===== src/rtl/isa_pkg.sv =====
// Shared ISA definitions: opcodes, funct3 codes and the fetch-stage state encoding.
package isa_pkg;

  typedef enum logic [6:0] {
    OpBranch = 7'b1100011,  // BLE plus the AES ops
    OpSha    = 7'b1101111,
    OpReg    = 7'b0110011,
    OpImm    = 7'b0010011,
    OpLoad   = 7'b0000011,
    OpStore  = 7'b0100011
  } opcode_e;

  typedef enum logic [2:0] {
    F3RAdd = 3'b000,
    F3RSll = 3'b001,
    F3RXor = 3'b100,
    F3ROr  = 3'b110,
    F3RAnd = 3'b111
  } funct3_r_e;

  typedef enum logic [2:0] {
    F3IAddi = 3'b000,
    F3IXori = 3'b100,
    F3IOri  = 3'b110,
    F3IAndi = 3'b111
  } funct3_i_e;

  // AES ops share OpBranch with BLE; BLE owns funct3 = 011.
  typedef enum logic [2:0] {
    F3AesEnc = 3'b000,
    F3AesDec = 3'b001,
    F3AesKey = 3'b010
  } funct3_aes_e;

  typedef enum logic [2:0] {
    F3Sha256 = 3'b000,
    F3Sha512 = 3'b001
  } funct3_sha_e;

  localparam logic [2:0] F3Ble = 3'b011;

  typedef enum logic [1:0] {
    StIdle,
    StWait,
    StFull,
    StDiscard
  } fetch_state_e;

  function automatic logic is_legal_opcode(logic [6:0] op);
    return op inside {OpBranch, OpSha, OpReg, OpImm, OpLoad, OpStore};
  endfunction

endpackage


===== src/rtl/imm_gen.sv =====
// Immediate extraction and opcode legality for a raw instruction word.
module imm_gen
  import isa_pkg::*;
(
  input  logic [31:0] instr_i,
  output logic [63:0] imm_o,
  output logic        illegal_o
);

  // Select the immediate format from the opcode; AES/SHA/R-type carry none.
  always_comb begin
    imm_o = '0;
    unique case (instr_i[6:0])
      OpImm, OpLoad: imm_o = {{52{instr_i[31]}}, instr_i[31:20]};
      OpStore:       imm_o = {{52{instr_i[31]}}, instr_i[31:25], instr_i[11:7]};
      OpBranch: begin
        if (instr_i[14:12] == F3Ble) begin
          imm_o = {{51{instr_i[31]}}, instr_i[31], instr_i[7], instr_i[30:25],
                   instr_i[11:8], 1'b0};
        end
      end
      default:       imm_o = '0;
    endcase
  end

  assign illegal_o = !is_legal_opcode(instr_i[6:0]);

endmodule


===== src/rtl/instr_fetch_stage.sv =====
// Instruction fetch stage: owns the PC, keeps one imem request in flight and
// holds the returned word in the IF/ID register until the decoder takes it.
module instr_fetch_stage
  import isa_pkg::*;
#(
  parameter int unsigned     PC_W     = 64,
  parameter int unsigned     INSTR_W  = 32,
  parameter logic [PC_W-1:0] RESET_PC = '0
) (
  input  logic               clk,
  input  logic               rst_n,
  output logic               imem_req,
  output logic [PC_W-1:0]    imem_addr,
  input  logic               imem_rvalid,
  input  logic [INSTR_W-1:0] imem_rdata,
  input  logic               stall_i,
  input  logic               redirect_i,
  input  logic [PC_W-1:0]    redirect_pc_i,
  output logic               id_valid,
  output logic [PC_W-1:0]    id_pc,
  output logic [6:0]         opCode,
  output logic [2:0]         funct3,
  output logic [6:0]         funct7,
  output logic [4:0]         rd,
  output logic [4:0]         rs1,
  output logic [4:0]         rs2,
  output logic [63:0]        imm,
  output logic               illegal_o
);

  localparam logic [PC_W-1:0] PcStep = PC_W'(4);

  fetch_state_e        state_q, state_d;
  logic [PC_W-1:0]     pc_q, pc_d;
  logic                id_valid_q, id_valid_d;
  logic [PC_W-1:0]     id_pc_q, id_pc_d;
  logic [INSTR_W-1:0]  instr_q, instr_d;
  logic [63:0]         imm_q, imm_d;
  logic                illegal_q, illegal_d;

  logic [63:0]         gen_imm;
  logic                gen_illegal;
  logic                latch;
  logic                release_id;
  logic                req_raw;

  imm_gen u_imm_gen (
    .instr_i   (imem_rdata),
    .imm_o     (gen_imm),
    .illegal_o (gen_illegal)
  );

  // A response is kept only if it arrives in WAIT without a simultaneous redirect.
  assign latch      = (state_q == StWait) && imem_rvalid && !redirect_i;
  // Held instruction leaves the register when consumed or flushed by a redirect.
  assign release_id = (state_q == StFull) && (redirect_i || !stall_i);

  // State register.
  always_ff @(posedge clk or negedge rst_n) begin
    if (!rst_n) begin
      state_q <= StIdle;
    end else begin
      state_q <= state_d;
    end
  end

  // Next-state logic; redirect always wins over consumption or a returning response.
  always_comb begin
    state_d = state_q;
    unique case (state_q)
      StIdle: begin
        if (!redirect_i) state_d = StWait;
      end
      StWait: begin
        if (redirect_i)       state_d = imem_rvalid ? StIdle : StDiscard;
        else if (imem_rvalid) state_d = StFull;
      end
      StFull: begin
        if (redirect_i)    state_d = StIdle;
        else if (!stall_i) state_d = StWait;
      end
      StDiscard: begin
        if (imem_rvalid) state_d = StIdle;
      end
      default: state_d = StIdle;
    endcase
  end

  // Request generation; FULL refetches in the same cycle its instruction is consumed.
  always_comb begin
    req_raw = 1'b0;
    unique case (state_q)
      StIdle:  req_raw = !redirect_i;
      StFull:  req_raw = !redirect_i && !stall_i;
      default: req_raw = 1'b0;
    endcase
  end

  assign imem_req  = req_raw & rst_n;
  assign imem_addr = pc_q;

  // PC and IF/ID next-state.
  always_comb begin
    pc_d       = pc_q;
    id_valid_d = id_valid_q;
    id_pc_d    = id_pc_q;
    instr_d    = instr_q;
    imm_d      = imm_q;
    illegal_d  = illegal_q;

    if (redirect_i) begin
      pc_d = redirect_pc_i;
    end else if (latch) begin
      pc_d = pc_q + PcStep;
    end

    if (latch) begin
      id_valid_d = 1'b1;
      id_pc_d    = pc_q;
      instr_d    = imem_rdata;
      imm_d      = gen_imm;
      illegal_d  = gen_illegal;
    end else if (release_id) begin
      id_valid_d = 1'b0;
    end
  end

  // PC and IF/ID registers.
  always_ff @(posedge clk or negedge rst_n) begin
    if (!rst_n) begin
      pc_q       <= RESET_PC;
      id_valid_q <= 1'b0;
      id_pc_q    <= '0;
      instr_q    <= '0;
      imm_q      <= '0;
      illegal_q  <= 1'b0;
    end else begin
      pc_q       <= pc_d;
      id_valid_q <= id_valid_d;
      id_pc_q    <= id_pc_d;
      instr_q    <= instr_d;
      imm_q      <= imm_d;
      illegal_q  <= illegal_d;
    end
  end

  assign id_valid  = id_valid_q;
  assign id_pc     = id_pc_q;
  assign opCode    = instr_q[6:0];
  assign rd        = instr_q[11:7];
  assign funct3    = instr_q[14:12];
  assign rs1       = instr_q[19:15];
  assign rs2       = instr_q[24:20];
  assign funct7    = instr_q[31:25];
  assign imm       = imm_q;
  assign illegal_o = illegal_q;

endmodule


===== config.mk =====
export PLATFORM = asap7
export DESIGN_NAME = instr_fetch_stage
export DESIGN_NICKNAME = d
export VERILOG_FILES = /design/src/rtl/isa_pkg.sv /design/src/rtl/imm_gen.sv /design/src/rtl/instr_fetch_stage.sv
export SDC_FILE = /design/constraint.sdc
export NUM_CORES = 1
export LEC_CHECK = 0
export ABC_AREA = 1
export BUFFER_PORTS_ARGS = -buffer_cell BUFx2_ASAP7_75t_R
export CORE_UTILIZATION = 59
export CORNER = BC
export CTS_CLUSTER_DIAMETER = 25
export CTS_CLUSTER_SIZE = 25
export DETAILED_ROUTE_END_ITERATION = 10
export GPL_TIMING_DRIVEN = 1
export PLACE_DENSITY = 0.88
export SYNTH_ARGS = -nofsm -noshare
export SYNTH_HDL_FRONTEND = slang
export SYNTH_SLANG_ARGS = --single-unit

===== constraint.sdc =====
# times in ps, capacitances in fF
create_clock -name clk -period 410 [get_ports clk]
set_input_delay 61.5 -clock clk [delete_from_list [all_inputs] [get_ports clk]]
set_output_delay 61.5 -clock clk [all_outputs]
set_load 5 [all_outputs]

### Yosys cells after proc, flatten, opt, wreduce, memory -nomap -nowiden

Cells that the tools add are included.

| word-level totals | value |
|---|---|
| input bits | 101 |
| register bits after elaboration | 228 |

| cells by class | value |
|---|---|
| mux-type cells | 15 |
| reductions and logical operators | 14 |
| add/subtract/negate cells | 1 |
| equality and inequality tests | 14 |
| bitwise gates (word level) | 1 |

Operator list:

| kind | count |
|---|---|
| 64-bit 2-to-1 mux | 3 |
| 64-bit case mux with 3 select lines | 1 |
| 64-bit by 3-bit adder with 64-bit output, second input constant | 1 |
| 7-bit by 6-bit == test with 1-bit output, second input constant | 2 |
| 7-bit == test, second input constant | 2 |
| 2-bit 2-to-1 mux | 7 |
| 2-bit case mux with 4 select lines | 1 |
| 7-bit by 2-bit == test with 1-bit output, second input constant | 1 |
| 7-bit by 5-bit == test with 1-bit output, second input constant | 1 |
| 3-bit inequality test, second input constant | 2 |
| 6-bit nonzero test | 1 |
| 2-bit == test, second input constant | 2 |
| 1-bit logical AND | 4 |
| 2-bit inequality test, second input constant | 2 |
| 4-bit AND reduction | 1 |
| 2-bit nonzero test | 2 |
| 3-bit by 2-bit == test with 1-bit output, second input constant | 1 |
| 1-bit logical NOT | 3 |
| 2-bit by 1-bit == test with 1-bit output, second input constant | 1 |
| 2-bit logical NOT | 1 |
| 1-bit 2-to-1 mux | 2 |
| 1-bit case mux with 2 select lines | 1 |
| 2-bit OR reduction | 1 |
| 1-bit bitwise AND | 1 |
| 1-bit logical OR | 1 |

### Logic depth before layout (Yosys ltp)

Gate-level depths: netlist (run 1).

| logic depth | value |
|---|---|
| depth in word-level cells | 5 |
| gate-level depth with buffers | 10 |
| gate-level depth less buffers | 9 |

### By module

A second synthesis (run 1) with hierarchy kept.

| unflattened totals | value |
|---|---|
| cells, all modules | 1551 |
| area total of the unflattened synthesis | 202.458 um^2 |

Modules (own cells, without submodules):

| module | times used | cells each | seq. area each (um^2) | area each (um^2) |
|---|---|---|---|---|
| instr_fetch_stage | 1 | 1387 | 86.430 | 184.481 |
| imm_gen | 1 | 164 | 0.000 | 17.977 |

### Worst setup path before layout (run 1)

Ideal clock, no wire load.

| path | value |
|---|---|
| path type | flip-flop to output port |
| from | register, netlist name imm[62] |
| to | output imm[13] |
| cell stages (with the launch flop) | 3 |
| slack | 168.6 ps |
| required time | 348.5 ps |
| data arrival time | 179.9 ps |
| cell sequence | DFFASRHQNx1 INVx1 BUFx2 |

RTL lines:

| what | RTL line | RTL |
|---|---|---|
| end, declared | instr_fetch_stage.sv:27 | `output logic [63:0] imm,` |

### Worst setup path after layout (run 1)

| path | value |
|---|---|
| from | register state_q[0] |
| to | register pc_q[35], in the netlist imem_addr[35] |

| between the ends | value |
|---|---|
| longest elaborated chain between the ends | 4 |

Ends and longest elaborated chain:

| what | RTL line | RTL |
|---|---|---|
| start, declared | instr_fetch_stage.sv:33 | `fetch_state_e state_q, state_d;` |
| start signal, assigned | instr_fetch_stage.sv:61 | `state_q <= StIdle;` |
| start signal, assigned | instr_fetch_stage.sv:63 | `state_q <= state_d;` |
| 2-bit by 1-bit == test with 1-bit output | instr_fetch_stage.sv:54 | `assign latch = (state_q == StWait) && imem_rvalid && !redirect_i;` |
| 1-bit logical AND (2 in a row) | instr_fetch_stage.sv:54 |  |
| 2-bit nonzero test (no source line) | n/a |  |
| end signal, assigned | instr_fetch_stage.sv:138 | `pc_q <= pc_d;` |
| end, declared | instr_fetch_stage.sv:34 | `logic [PC_W-1:0] pc_q, pc_d;` |

Every way passes these cells.
A chain may end at the register's enable or synchronous reset.

==> impl_results.md, run 1 <==
* Aggregate global routing overflow at 0
* Fin crit period at 354 ps
* Required @ worst endpoint at 459 ps
* Ys async rst share at 100%
* Worst slew pin tran at 202 ps
* Fin worst setup slack at 55.7 ps
* Post-synthesis instance area at 160 um2
* Largest cells by area after synthesis: DFFASRHQNx1, NOR2x1, NAND2x1
* Status: finished clean
* Register Area at 67.1 um2
* R2R depth at 8
* Routed len/inst at 2.20 um
* Final hold vios at 0
* DP Wirelength at 3.03 mm
* Hold_buf cts at 0
* RSZ-0062 raised after global routing: false
* Buffers on Ports at 327
* Synth Warn # at 1
* Reg clk slew, reported paths at 18 ps
* Sequential fraction of the synthesis area at 42.0%
* Clock sinks at 177
* Clk_skew at 6.10 ps
* Die X at 18.4 um
* Count leader, synth: INVx1
* Crit Path Class: register to register
* TritonCTS Buffers at 17
* FMAX at 2820 MHz
* Clock buffer depth at 2
* Vias per inst at 7.00
* Worst stage delay on the critical path at 52 ps
* Clock H-tree levels at 4
* Row count at 60
* CP startpoint kind: register
* Layout area overhead at 22.2%
* Filler cells at 1,423
* Crit-path cells: INVx1 -> AND3x4 -> NAND2x2 -> BUFx6f -> BUFx6f -> NOR2x1 -> OAI21x1 -> NAND3x1
* Worst reg2reg endpoint: imem_addr[35]$_DFFE_PN0P_
* Initial Utilization at 60.0%
* Vias at 12,600
* Share of the synthesized area in the top cell type at 42.0%
* R2R setup slack at 56 ps
* Max cap viols at 0
* M3 WL post-DR at 1.85 mm
* Largest net degree at the start of global routing at 106
* Iteration-0 DRC Markers at 265
* CTS resizes at 0
* Critical R2R Launch: state_q[0]$_DFFE_PN0P_
* Power per cell area at 15,800 nW/um2
* Total leakage power at 88.1 nW
* DIE HEIGHT at 18.4 um
* Top cells by count, synth: INVx1, NOR2x1, DFFASRHQNx1
* Diodes inserted at 0
* Total track usage at 13.8%
* Post-synth cell types at 36
* Critical path peak fanout at 105
* Vias in the first global route at 11,500
* Relative slew margins at 36.7%
* CTS tree: built
* Syn_area_per_cell at 0.128 um2
* CTS root buffer: BUFx4
* Nets at 1,775
* First-pass GRT wire length at 6.09 mm
* Compound-cell area share of the yosys netlist at 18.8%
* Final Wtd Congestion at 0.607
* Crit end category: register
* WL M2 at 1.30 mm
* Max-slew violations at 0
* Worst path buffer plus inverter count at 3
* Highest routed layer: M5
* HP Class: input port to async pin
* M4 wire length at 649 um
* Worst-Skew Late Latency at 66 ps
* Routed Antenna Nets at 0
* Worst-path cell with the longest stage delay: DFFASRHQNx1
* Arrival time worst endpoint at 403 ps
* Synthesized flop and latch total at 177
* IR drop worst, VDD at 8.51 mV
* Final worst-path cycle share at 86.4%
* Synth Flop Type: DFFASRHQNx1
* XOR/XNOR Fraction of Synth Area at 0.603%
* Post-synthesis adder-cell area fraction at 0%
* CP most frequent cell: BUFx6f
* TNS Setup at 0 ps
* Simple-gate share of the synthesized area at 27.6%
* Layout cell share with drive strength beyond 1 at 26.1%
* WL final at 3.98 mm
* Multi-input logic area at 75.0 um2
* Top Ports at 328
* Core area at 266 um2
* Final setup fails at 0
* Combinational family with the most area after synthesis: simple AND/OR/NAND/NOR gates
* Full die area at 340 um2
* Pre-CTS setup slack at 100 ps
* Final hold slack at 3.85 ps
* Residual DRC at 0
* Mapped Cells at 1,247
* Delay-heaviest family, CP: simple AND/OR/NAND/NOR gates
* Post-CTS Setup Inserts at 0
* 1st-pass router iterations at 4
* Area leader, netlist: DFFASRHQNx1
placed cells by master (no fill, tap or decap), types with 5 or more instances in the layout:
| cell type | Yosys | routed |
|---|---|---|
| AND2x2 | 20 | 20 |
| AND3x1 | 39 | 39 |
| AND4x1 | 9 | 9 |
| AO21x1 | 121 | 121 |
| AO22x1 | 44 | 44 |
| AOI21x1 | 34 | 34 |
| AOI22x1 | 15 | 15 |
| BUFx10 | 0 | 16 |
| BUFx2 | 93 | 326 |
| BUFx3 | 9 | 5 |
| CKINVDCx8 | 0 | 6 |
| DFFASRHQNx1 | 177 | 177 |
| INVx1 | 218 | 218 |
| NAND2x1 | 130 | 130 |
| NAND2x2 | 8 | 8 |
| NAND3x1 | 19 | 19 |
| NOR2x1 | 189 | 189 |
| NOR2x2 | 8 | 8 |
| NOR3x1 | 5 | 5 |
| OA211x2 | 5 | 5 |
| OA21x2 | 7 | 7 |
| OAI21x1 | 42 | 42 |
| OR2x2 | 10 | 10 |
| OR4x1 | 17 | 17 |
| TIEHIx1 | 1 | 177 |
| XOR2x2 | 6 | 6 |
cell families (layout without fill, tap and decap cells):
kind of cell | Yosys count | count (layout)
AND/OR/NAND/NOR | 463 | 463
buffers and inverters | 324 | 588
AO/OA/AOI/OAI | 276 | 276
flip-flops | 177 | 177
XOR/XNOR | 6 | 6
other | 1 | 177
layout make-up:
cell class                      count  share of cell area, %
Clock buffer                       18                   1.85
Clock inverter                     14                   1.85
Inverter                          221                   4.98
Multi-Input combinational cell    745                   38.5
Sequential cell                   177                   34.4
Tap cell                          120                   1.79
Tie cell                          177                   3.97
Timing Repair Buffer              335                   12.7
sequential cells by signal, summed over array words and instances, names as in the netlist:
name,flops
id_pc,64
id_valid,1
illegal_o,1
imem_addr,64
imm,13
instr_q,32
state_q,2
power by group:
| part | switching [mW] | leakage, nW | total (mW) | internal [mW] |
|---|---|---|---|---|
| combinational | 0.941 | 63.1 | 1.45 | 0.511 |
| sequential | 0.152 | 20.0 | 1.04 | 0.888 |
| clock | 0.305 | 4.95 | 0.586 | 0.281 |
| total | 1.40 | 88.1 | 3.08 | 1.68 |
per-layer routing:
layer	global-route usage, %	vias to the layer above
M5	4.03	0
M3	26.6	1129
M2	33.3	6741
M4	4.61	193
M1	-	4582
M6	0	0
M7	0	-
worst max-delay path by stage:
| stage | slack [ps] | end | startpoint | cells after the start |
|---|---|---|---|---|
| floorplan | 169 | imm[13] | imm[62]$_DFFE_PN0P_ | 2 |
| global placement | 98 | imem_addr[32]$_DFFE_PN0P_ | imem_rvalid | 8 |
| detailed placement | 100 | imem_addr[35]$_DFFE_PN0P_ | imem_rvalid | 8 |
| CTS | 99 | imm[37] | imm[62]$_DFFE_PN0P_ | 2 |
| global route | 64 | imem_addr[47]$_DFFE_PN0P_ | state_q[0]$_DFFE_PN0P_ | 8 |
| finish | 56 | imem_addr[35]$_DFFE_PN0P_ | state_q[0]$_DFFE_PN0P_ | 8 |
metrics by stage:
step | cell area (um2) | utilization [%] | std cells | power, mW
finish | 195 | 73.3 | 1807 | 3.08
global route | 195 | 73.3 | 1807 | 3.16
CTS | 195 | 73.3 | 1807 | 3.08
detailed placement | 188 | 70.6 | 1775 | 2.50
global placement | 188 | 70.6 | 1775 | 2.48
floorplan | 167 | - | 1423 | 2.12
No activity file was read; power rests on OpenSTA's default activity.
==> inputs of run 2 (changes only) <==
--- a/config.mk
+++ b/config.mk
@@ -7,7 +7,7 @@
 export LEC_CHECK = 0
 export ABC_AREA = 1
 export BUFFER_PORTS_ARGS = -buffer_cell BUFx2_ASAP7_75t_R
-export CORE_UTILIZATION = 59
+export CORE_UTILIZATION = 61
 export CORNER = BC
 export CTS_CLUSTER_DIAMETER = 25
 export CTS_CLUSTER_SIZE = 25
@@ -16,4 +16,6 @@
 export PLACE_DENSITY = 0.88
 export SYNTH_ARGS = -nofsm -noshare
 export SYNTH_HDL_FRONTEND = slang
+export SYNTH_HIERARCHICAL = 1
+export SYNTH_MINIMUM_KEEP_SIZE = 0
 export SYNTH_SLANG_ARGS = --single-unit
==> run 2 against run 1 <==
Combinational power about the same; core utilization down 2.0 points; wire length up 16%; flip-flop and latch count up 51; sequential power up 11%; worst hold slack worse by 1.2 ps; setup slack better by 59 ps; area after synthesis up 27%; via count up 19%; clock power down 32%; clock skew up 2.3 ps; sequential share of layout area up 2.5 points; largest cell class unchanged.
==> impl_results.md, run 2 <==
* Aggregate global routing overflow at 0 (unchanged)
* Area leader, netlist: DFFASRHQNx1
* Pre-CTS setup slack at 104 ps (+4.15 ps)
* Final setup fails at 0 (unchanged)
* Sequential share of power at 38.1% (+4.3 points)
* Largest cells by area after synthesis: DFFASRHQNx1, NOR2x1, AO21x1
* Total track usage at 13.4% (-0.41 points)
* Register Area at 86.4 um2 (+29%)
* Routed Antenna Nets at 0 (unchanged)
* RSZ-0062 raised after global routing: false
* Multi-input logic area at 92.9 um2 (+24%)
* Layout cell share with drive strength beyond 1 at 24.1% (-2.0 points)
* TritonCTS Buffers at 13 (-4)
* Syn_area_per_cell at 0.131 um2 (+2.0%)
* Crit-path cells: INVx2 -> AND3x2 -> NAND2x2 -> BUFx6f -> NOR2x1 -> OAI21x1 -> NAND3x1
* CTS resizes at 0 (unchanged)
* First-pass GRT wire length at 7.19 mm (+18%)
* Iteration-0 DRC Markers at 367 (+38%)
* Simple-gate share of the synthesized area at 29.5% (+1.9 points)
* Full die area at 409 um2 (+20%)
* Relative slew margins at 0.934% (-36 points)
* Clock H-tree levels at 1 (-3)
* Power per cell area at 12,900 nW/um2 (-19%)
* Combinational family with the most area after synthesis: simple AND/OR/NAND/NOR gates
* Vias per inst at 7.02 (+0.31%)
* DP Wirelength at 3.48 mm (+15%)
* Fin crit period at 295 ps (-59.1 ps)
* Highest routed layer: M5
* Clk_skew at 8.38 ps (+2.28 ps)
* Crit end category: register
* Max-slew violations at 0 (unchanged)
* Synthesized flop and latch total at 228 (+29%)
* Placement-stage cell area at 231 um2 (+23%)
* Top Ports at 328 (unchanged)
* Residual DRC at 0 (unchanged)
* Sequential fraction of the synthesis area at 42.7% (+0.65 points)
* XOR/XNOR Fraction of Synth Area at 0.720% (+0.12 points)
* Fin area at 234 um2 (+20%)
* WL final at 4.63 mm (+16%)
* CTS root buffer: BUFx4
* Compound-cell area share of the yosys netlist at 15.7% (-3.1 points)
* Die X at 20.2 um (+9.6%)
* Filler cells at 1,729 (+22%)
* Post-synthesis adder-cell area fraction at 0% (unchanged)
* Synth Flop Type: DFFASRHQNx1
* Worst slew pin tran at 317 ps (+115 ps)
* Vias in the first global route at 13,900 (+20%)
* Most frequent cells in the layout: BUFx2, INVx1, DFFASRHQNx1, TIEHIx1, NOR2x1
* TNS Setup at 0 ps (unchanged)
* M3 WL post-DR at 2.29 mm (+24%)
* Ys async rst share at 100% (unchanged)
* Clock buffer depth at 3 (+1)
* Critical R2R Launch: state_q[0]$_DFFE_PN0P_
* IR drop worst, VDD at 4.00 mV (-53%)
* Initial Utilization at 61.7% (+1.7 points)
* Combinational cell fraction of total power at 48.7% (+1.5 points)
* Total leakage power at 108 nW (+23%)
* 1st-pass router iterations at 4 (unchanged)
* Status: finished clean
* Worst-Skew Late Latency at 71 ps (+5 ps)
* DIE HEIGHT at 20.2 um (+9.6%)
* Final Wtd Congestion at 0.619 (+2.0%)
* Post-synthesis instance area at 202 um2 (+27%)
* Share of the synthesized area in the top cell type at 42.7% (+0.65 points)
* Diodes inserted at 0 (unchanged)
* Clock sinks at 228 (+29%)
* Clk network pwr share at 13.2% (-5.9 points)
* HP Class: input port to async pin
* CP startpoint kind: register
* Worst reg2reg endpoint: imem_addr[48]$_DFFE_PN0P_
* Required @ worst endpoint at 462 ps (+3 ps)
* Largest net degree at the start of global routing at 114 (+7.5%)
* Core area at 328 um2 (+23%)
* R2R setup slack at 115 ps (+59 ps)
* Routed len/inst at 2.16 um (-1.8%)
* Vias at 15,000 (+19%)
* Nets at 2,110 (+19%)
* Top cells by count, synth: INVx1, DFFASRHQNx1, NOR2x1
* Post-synth cell types at 39 (+8.3%)
* Final hold slack at 2.68 ps (-1.18 ps)
* Max cap viols at 0 (unchanged)
* Post-CTS Setup Inserts at 0 (unchanged)
* Count leader, synth: INVx1
* Final worst-path cycle share at 72.0% (-14 points)
* Row count at 67 (+12%)
* Crit Path Class: register to register
* Net Sw Frac at 45.4% (-0.056 points)
* FMAX at 3390 MHz (+20%)
* Worst stage delay on the critical path at 56 ps (+4 ps)
* Arrival time worst endpoint at 347 ps (-56 ps)
* Mapped Cells at 1,551 (+24%)
* Hold_buf cts at 0 (unchanged)
* Fin worst setup slack at 115 ps (+59.1 ps)
* R2R depth at 7 (-1)
* Fin util at 71.3% (-2.0 points)
* Synth Warn # at 33 (+32)
* CTS tree: built
* Reg clk slew, reported paths at 21 ps (+3 ps)
* Most common cell after layout, fill and taps aside: BUFx2
* P_sw at 1.37 mW (-2.3%)
* WL M2 at 1.52 mm (+17%)
* M4 wire length at 644 um (-0.77%)
* Critical path peak fanout at 113 (+7.6%)
* Buffers on Ports at 327 (unchanged)
* Pint at 1.64 mW (-2.1%)
* Layout area overhead at 15.6%
* Worst-path cell with the longest stage delay: DFFASRHQNx1
* Final hold vios at 0 (unchanged)
## run 2: changes by cell type after synthesis, sizes merged, moves of 26 or more
| cell | delta |
|---|---|
| INV | +60 |
| AO21 | +55 |
| BUF | +26 |
| DFFASRHQN | +51 |
| NAND2 | +30 |
| AND3 | +68 |
## run 2: cells by family (layout without fill, tap and decap cells)
logic type / count (synthesis) / after routing
other: 1 / 228
xor gates and xnor gates: 9 / 9
buffers and inverters: 410 / 640
and+or+nand+nor: 596 / 596
AOI/OAI and AO/OA: 307 / 307
DFF: 228 / 228
## run 2: power groups by stage
stage	Sequential [mW]	Combinational [mW]	Clock, mW
3_3_place_gp	1.16	1.44	0
5_1_grt	1.16	1.52	0.421
4_1_cts	1.15	1.46	0.401
3_5_place_dp	1.17	1.46	0
2_1_floorplan	1.14	1.10	0
6_report	1.15	1.46	0.398
## run 2: layout make-up
class | count | area share (%)
tap | 134 | 1.67
clock buffer | 13 | 0.878
tie | 228 | 4.26
multi-input combinational | 912 | 39.7
timing repair buffer | 345 | 11.1
inverter | 281 | 5.31
sequential | 228 | 36.9
clock inverter | 1 | 0.187
## run 2: routing by layer
metal	vias to the layer above	track usage [%]
M2	8118	30.8
M1	5508	-
M7	-	0
M3	1218	28.1
M4	191	3.87
M6	0	0
M5	0	2.82
## run 2: through the flow
step	instances	power [mW]
4_1_cts	2140	3.01
6_report	2142	3.01
3_3_place_gp	2126	2.60
5_1_grt	2142	3.10
3_5_place_dp	2126	2.62
2_1_floorplan	1778	2.24
## run 2: worst max path at each step
stage,startpoint,end,slack [ps]
after floorplan,imem_rdata[1],imm[17]$_DFFE_PN0P_,128
after global placement,imem_rdata[3],imm[43]$_DFFE_PN0P_,107
after detailed placement,imem_rdata[3],imm[41]$_DFFE_PN0P_,104
after CTS,state_q[0]$_DFFE_PN0P_,imem_addr[18]$_DFFE_PN0P_,124
after global routing,state_q[0]$_DFFE_PN0P_,imem_addr[47]$_DFFE_PN0P_,110
final,state_q[0]$_DFFE_PN0P_,imem_addr[48]$_DFFE_PN0P_,115
## run 2: critical path: cells and delay by family, from the launching register on
| family | cells | cell delay [ps] |
|---|---|---|
| flops | 1 | 56 |
| buf+inv | 2 | 46 |
| compound gates | 1 | 15 |
| simple gates | 4 | 103 |
==> inputs of run 3 (changes only) <==
--- a/config.mk
+++ b/config.mk
@@ -7,13 +7,13 @@
 export LEC_CHECK = 0
 export ABC_AREA = 1
 export BUFFER_PORTS_ARGS = -buffer_cell BUFx2_ASAP7_75t_R
-export CORE_UTILIZATION = 61
+export CORE_UTILIZATION = 57
 export CORNER = BC
 export CTS_CLUSTER_DIAMETER = 25
 export CTS_CLUSTER_SIZE = 25
 export DETAILED_ROUTE_END_ITERATION = 10
 export GPL_TIMING_DRIVEN = 1
-export PLACE_DENSITY = 0.88
+export PLACE_DENSITY = 0.83
 export SYNTH_ARGS = -nofsm -noshare
 export SYNTH_HDL_FRONTEND = slang
 export SYNTH_HIERARCHICAL = 1
==> constraint.sdc (replaced) <==
# times in ps, capacitances in fF
create_clock -name clk -period 300 [get_ports clk]
set_input_delay 45 -clock clk [delete_from_list [all_inputs] [get_ports clk]]
set_output_delay 45 -clock clk [all_outputs]
set_load 5 [all_outputs]
==> run 3 against run 2 <==
Setup slack lost 73 ps; clock skew shrank 0.68 ps; combinational power grew 39%; core utilization shrank 2.5 points; critical path depth shrank 1; sequential power grew 36%; cell area grew 3.0%; first-iteration DRC count grew 6.3%; total power grew 37%; global-route usage shrank 0.29 points.
==> impl_results.md, run 3 (synthesis gave the netlist of run 2 again) <==
* Max-slew violations at 0 (unchanged)
* Final setup fails at 0 (unchanged)
* M3 WL post-DR at 2.42 mm (+5.6%)
* Final worst-path cycle share at 86.2% (+14 points)
* Clock H-tree levels at 1 (unchanged)
* Pint at 2.26 mW (+37%)
* Pwr Total at 4.14 mW (+37%)
* M2 Use GR at 30.4% (-0.33 points)
* Arrival time worst endpoint at 321 ps (-26 ps)
* Most common cell after layout, fill and taps aside: BUFx2
* Aggregate global routing overflow at 0 (unchanged)
* M4 wire length at 667 um (+3.6%)
* Routed len/inst at 2.16 um (about the same)
* M4 usage at 3.61% (-0.27 points)
* Core area at 350 um2 (+6.7%)
* Net Sw Frac at 45.4% (about the same)
* Clk network pwr share at 13.2% (about the same)
* HP Class: input port to register
* TritonCTS Buffers at 13 (unchanged)
* Multi-input logic area at 92.9 um2 (unchanged)
* CTS tree: built
* Final hold vios at 0 (unchanged)
* Reg clk slew, reported paths at 22 ps (+2 ps)
* Worst stage delay on the critical path at 55 ps (about the same)
* Clock sinks at 228 (unchanged)
* Hold_buf cts at 75 (+75)
* IR drop worst, VDD at 5.03 mV (+26%)
* Filler cells at 1,756 (+1.6%)
* Most frequent cells in the layout: BUFx2, INVx1, DFFASRHQNx1, TIEHIx1, NOR2x1
* Routed Antenna Nets at 0 (unchanged)
* WL M2 at 1.58 mm (+3.8%)
* Final Wtd Congestion at 0.619 (unchanged)
* Residual DRC at 0 (unchanged)
* Post-CTS Setup Inserts at 0 (unchanged)
* Combinational cell fraction of total power at 49.0% (+0.3 points)
* Largest net degree at the start of global routing at 114 (unchanged)
* Min-delay src: redirect_pc_i[37]
* DP Wirelength at 3.54 mm (+1.8%)
* CP startpoint kind: register
* Layout cell share with drive strength beyond 1 at 27.4% (+3.3 points)
* TNS Setup at 0 ps (unchanged)
* First-pass GRT wire length at 7.47 mm (+3.9%)
* Sequential share of power at 37.8% (-0.3 points)
* Status: finished clean
* CP Launch Point: state_q[0]$_DFFE_PN0P_
* 1st-pass router iterations at 4 (unchanged)
* Crit-path cells: INVx2 -> AND3x2 -> NAND2x2 -> BUFx6f -> BUFx6f -> AO21x1
* FMAX at 3870 MHz (+14%)
* Total leakage power at 113 nW (+4.1%)
* Diodes inserted at 0 (unchanged)
* Power per cell area at 17,200 nW/um2 (+34%)
* Layout area overhead at 19.0%
* Clock buffer depth at 3 (unchanged)
* Nets at 2,202 (+4.4%)
* RSZ-0062 raised after global routing: false
* Worst-Skew Late Latency at 70 ps (about the same)
* Vias in the first global route at 14,300 (+3.4%)
* Worst-path cell with the longest stage delay: DFFASRHQNx1
* Crit end category: register
* Full die area at 435 um2 (+6.3%)
* Clk_skew at 7.70 ps (-0.681 ps)
* Fin crit period at 259 ps (-36.7 ps)
* P_sw at 1.88 mW (+38%)
* Buffers on Ports at 327 (unchanged)
* Relative slew margins at 2.54% (+1.6 points)
* Initial Utilization at 57.8% (-3.9 points)
* Critical R2R Launch: state_q[0]$_DFFE_PN0P_
* Register Area at 86.4 um2 (unchanged)
* Vias at 15,500 (+3.3%)
* Iteration-0 DRC Markers at 390 (+6.3%)
* Critical path peak fanout at 64 (-43%)
* CP most frequent cell: BUFx6f
* Row count at 69 (+3.0%)
* Die X at 20.8 um (+3.1%)
* CTS root buffer: BUFx4
* Grt peak-use layer: M2
* DIE HEIGHT at 20.8 um (+3.1%)
* Top Ports at 328 (unchanged)
* M3 Use GR at 27.4% (-0.70 points)
* Crit Path Class: register to register
* Required @ worst endpoint at 363 ps (-99 ps)
* Total track usage at 13.1% (-0.29 points)
* CTS resizes at 0 (unchanged)
* WL final at 4.84 mm (+4.6%)
* Max cap viols at 0 (unchanged)
* Vias per inst at 6.94 (-1.2%)
* Worst slew pin tran at 312 ps (-5.13 ps)
## run 3: cell count changes in the layout (fill, tap and decap cells not counted)
| cell | before | now |
|---|---|---|
| BUFx2 | 328 | 414 |
| BUFx3 | 8 | 14 |
## run 3: final timing paths
check	endpoint	slack (ps)	cells past startpoint
worst max-delay path	imm[54]$_DFFE_PN0P_	41	6
max in group asynchronous	imem_addr[4]$_DFFE_PN0P_	187	3
worst min register to register	id_pc[11]$_DFFE_PN0P_	40	1
worst max register to register	imm[54]$_DFFE_PN0P_	41	6
min in group asynchronous	imm[57]$_DFFE_PN0P_	16	3
worst min-delay path	imem_addr[37]$_DFFE_PN0P_	2	4
## run 3: cell type report
class                      count  area share [%]
clock buffer                  13           0.853
clock inverter                 1           0.182
inverter                     281            5.16
multi-input combinational    912            38.6
sequential                   228            35.9
tap                          138            1.67
tie                          228            4.14
timing repair buffer         437            13.6
## run 3: metal layers
metal | part of all wire (%) | vias up
M7 | 0 | -
M6 | 0 | 0
M5 | 3.7 | 2
M4 | 14 | 200
M3 | 50 | 1279
M2 | 33 | 8352
M1 | - | 5692
## run 3: power groups by stage
stage / clock (mW) / combinational [mW] / sequential [mW]
floorplan: 0 / 1.51 / 1.55
global placement: 0 / 1.97 / 1.59
detailed placement: 0 / 1.99 / 1.59
CTS: 0.550 / 2.02 / 1.56
global route: 0.578 / 2.10 / 1.58
finish: 0.547 / 2.03 / 1.56
## run 3: through the flow
step / worst slack [ps] / hold WS, ps / area [um2] / utilization [%] / instances
6_report: 41.5 / 2.16 / 241 / 68.8 / 2238
5_1_grt: 37.2 / 0.0413 / 241 / 68.8 / 2238
4_1_cts: 45.6 / 0.122 / 240 / 68.6 / 2225
3_5_place_dp: 64.3 / 40.1 / 232 / 66.3 / 2136
3_3_place_gp: 67.0 / 39.4 / 232 / 66.3 / 2136
2_1_floorplan: 34.1 / 28.1 / 212 / - / 1778
## run 3: worst max-delay path: cells and delay by family (launching register included)
family	cells	cell delay, ps
buf+inv	3	75
compound gates	1	29
flops	1	55
simple gates	2	42
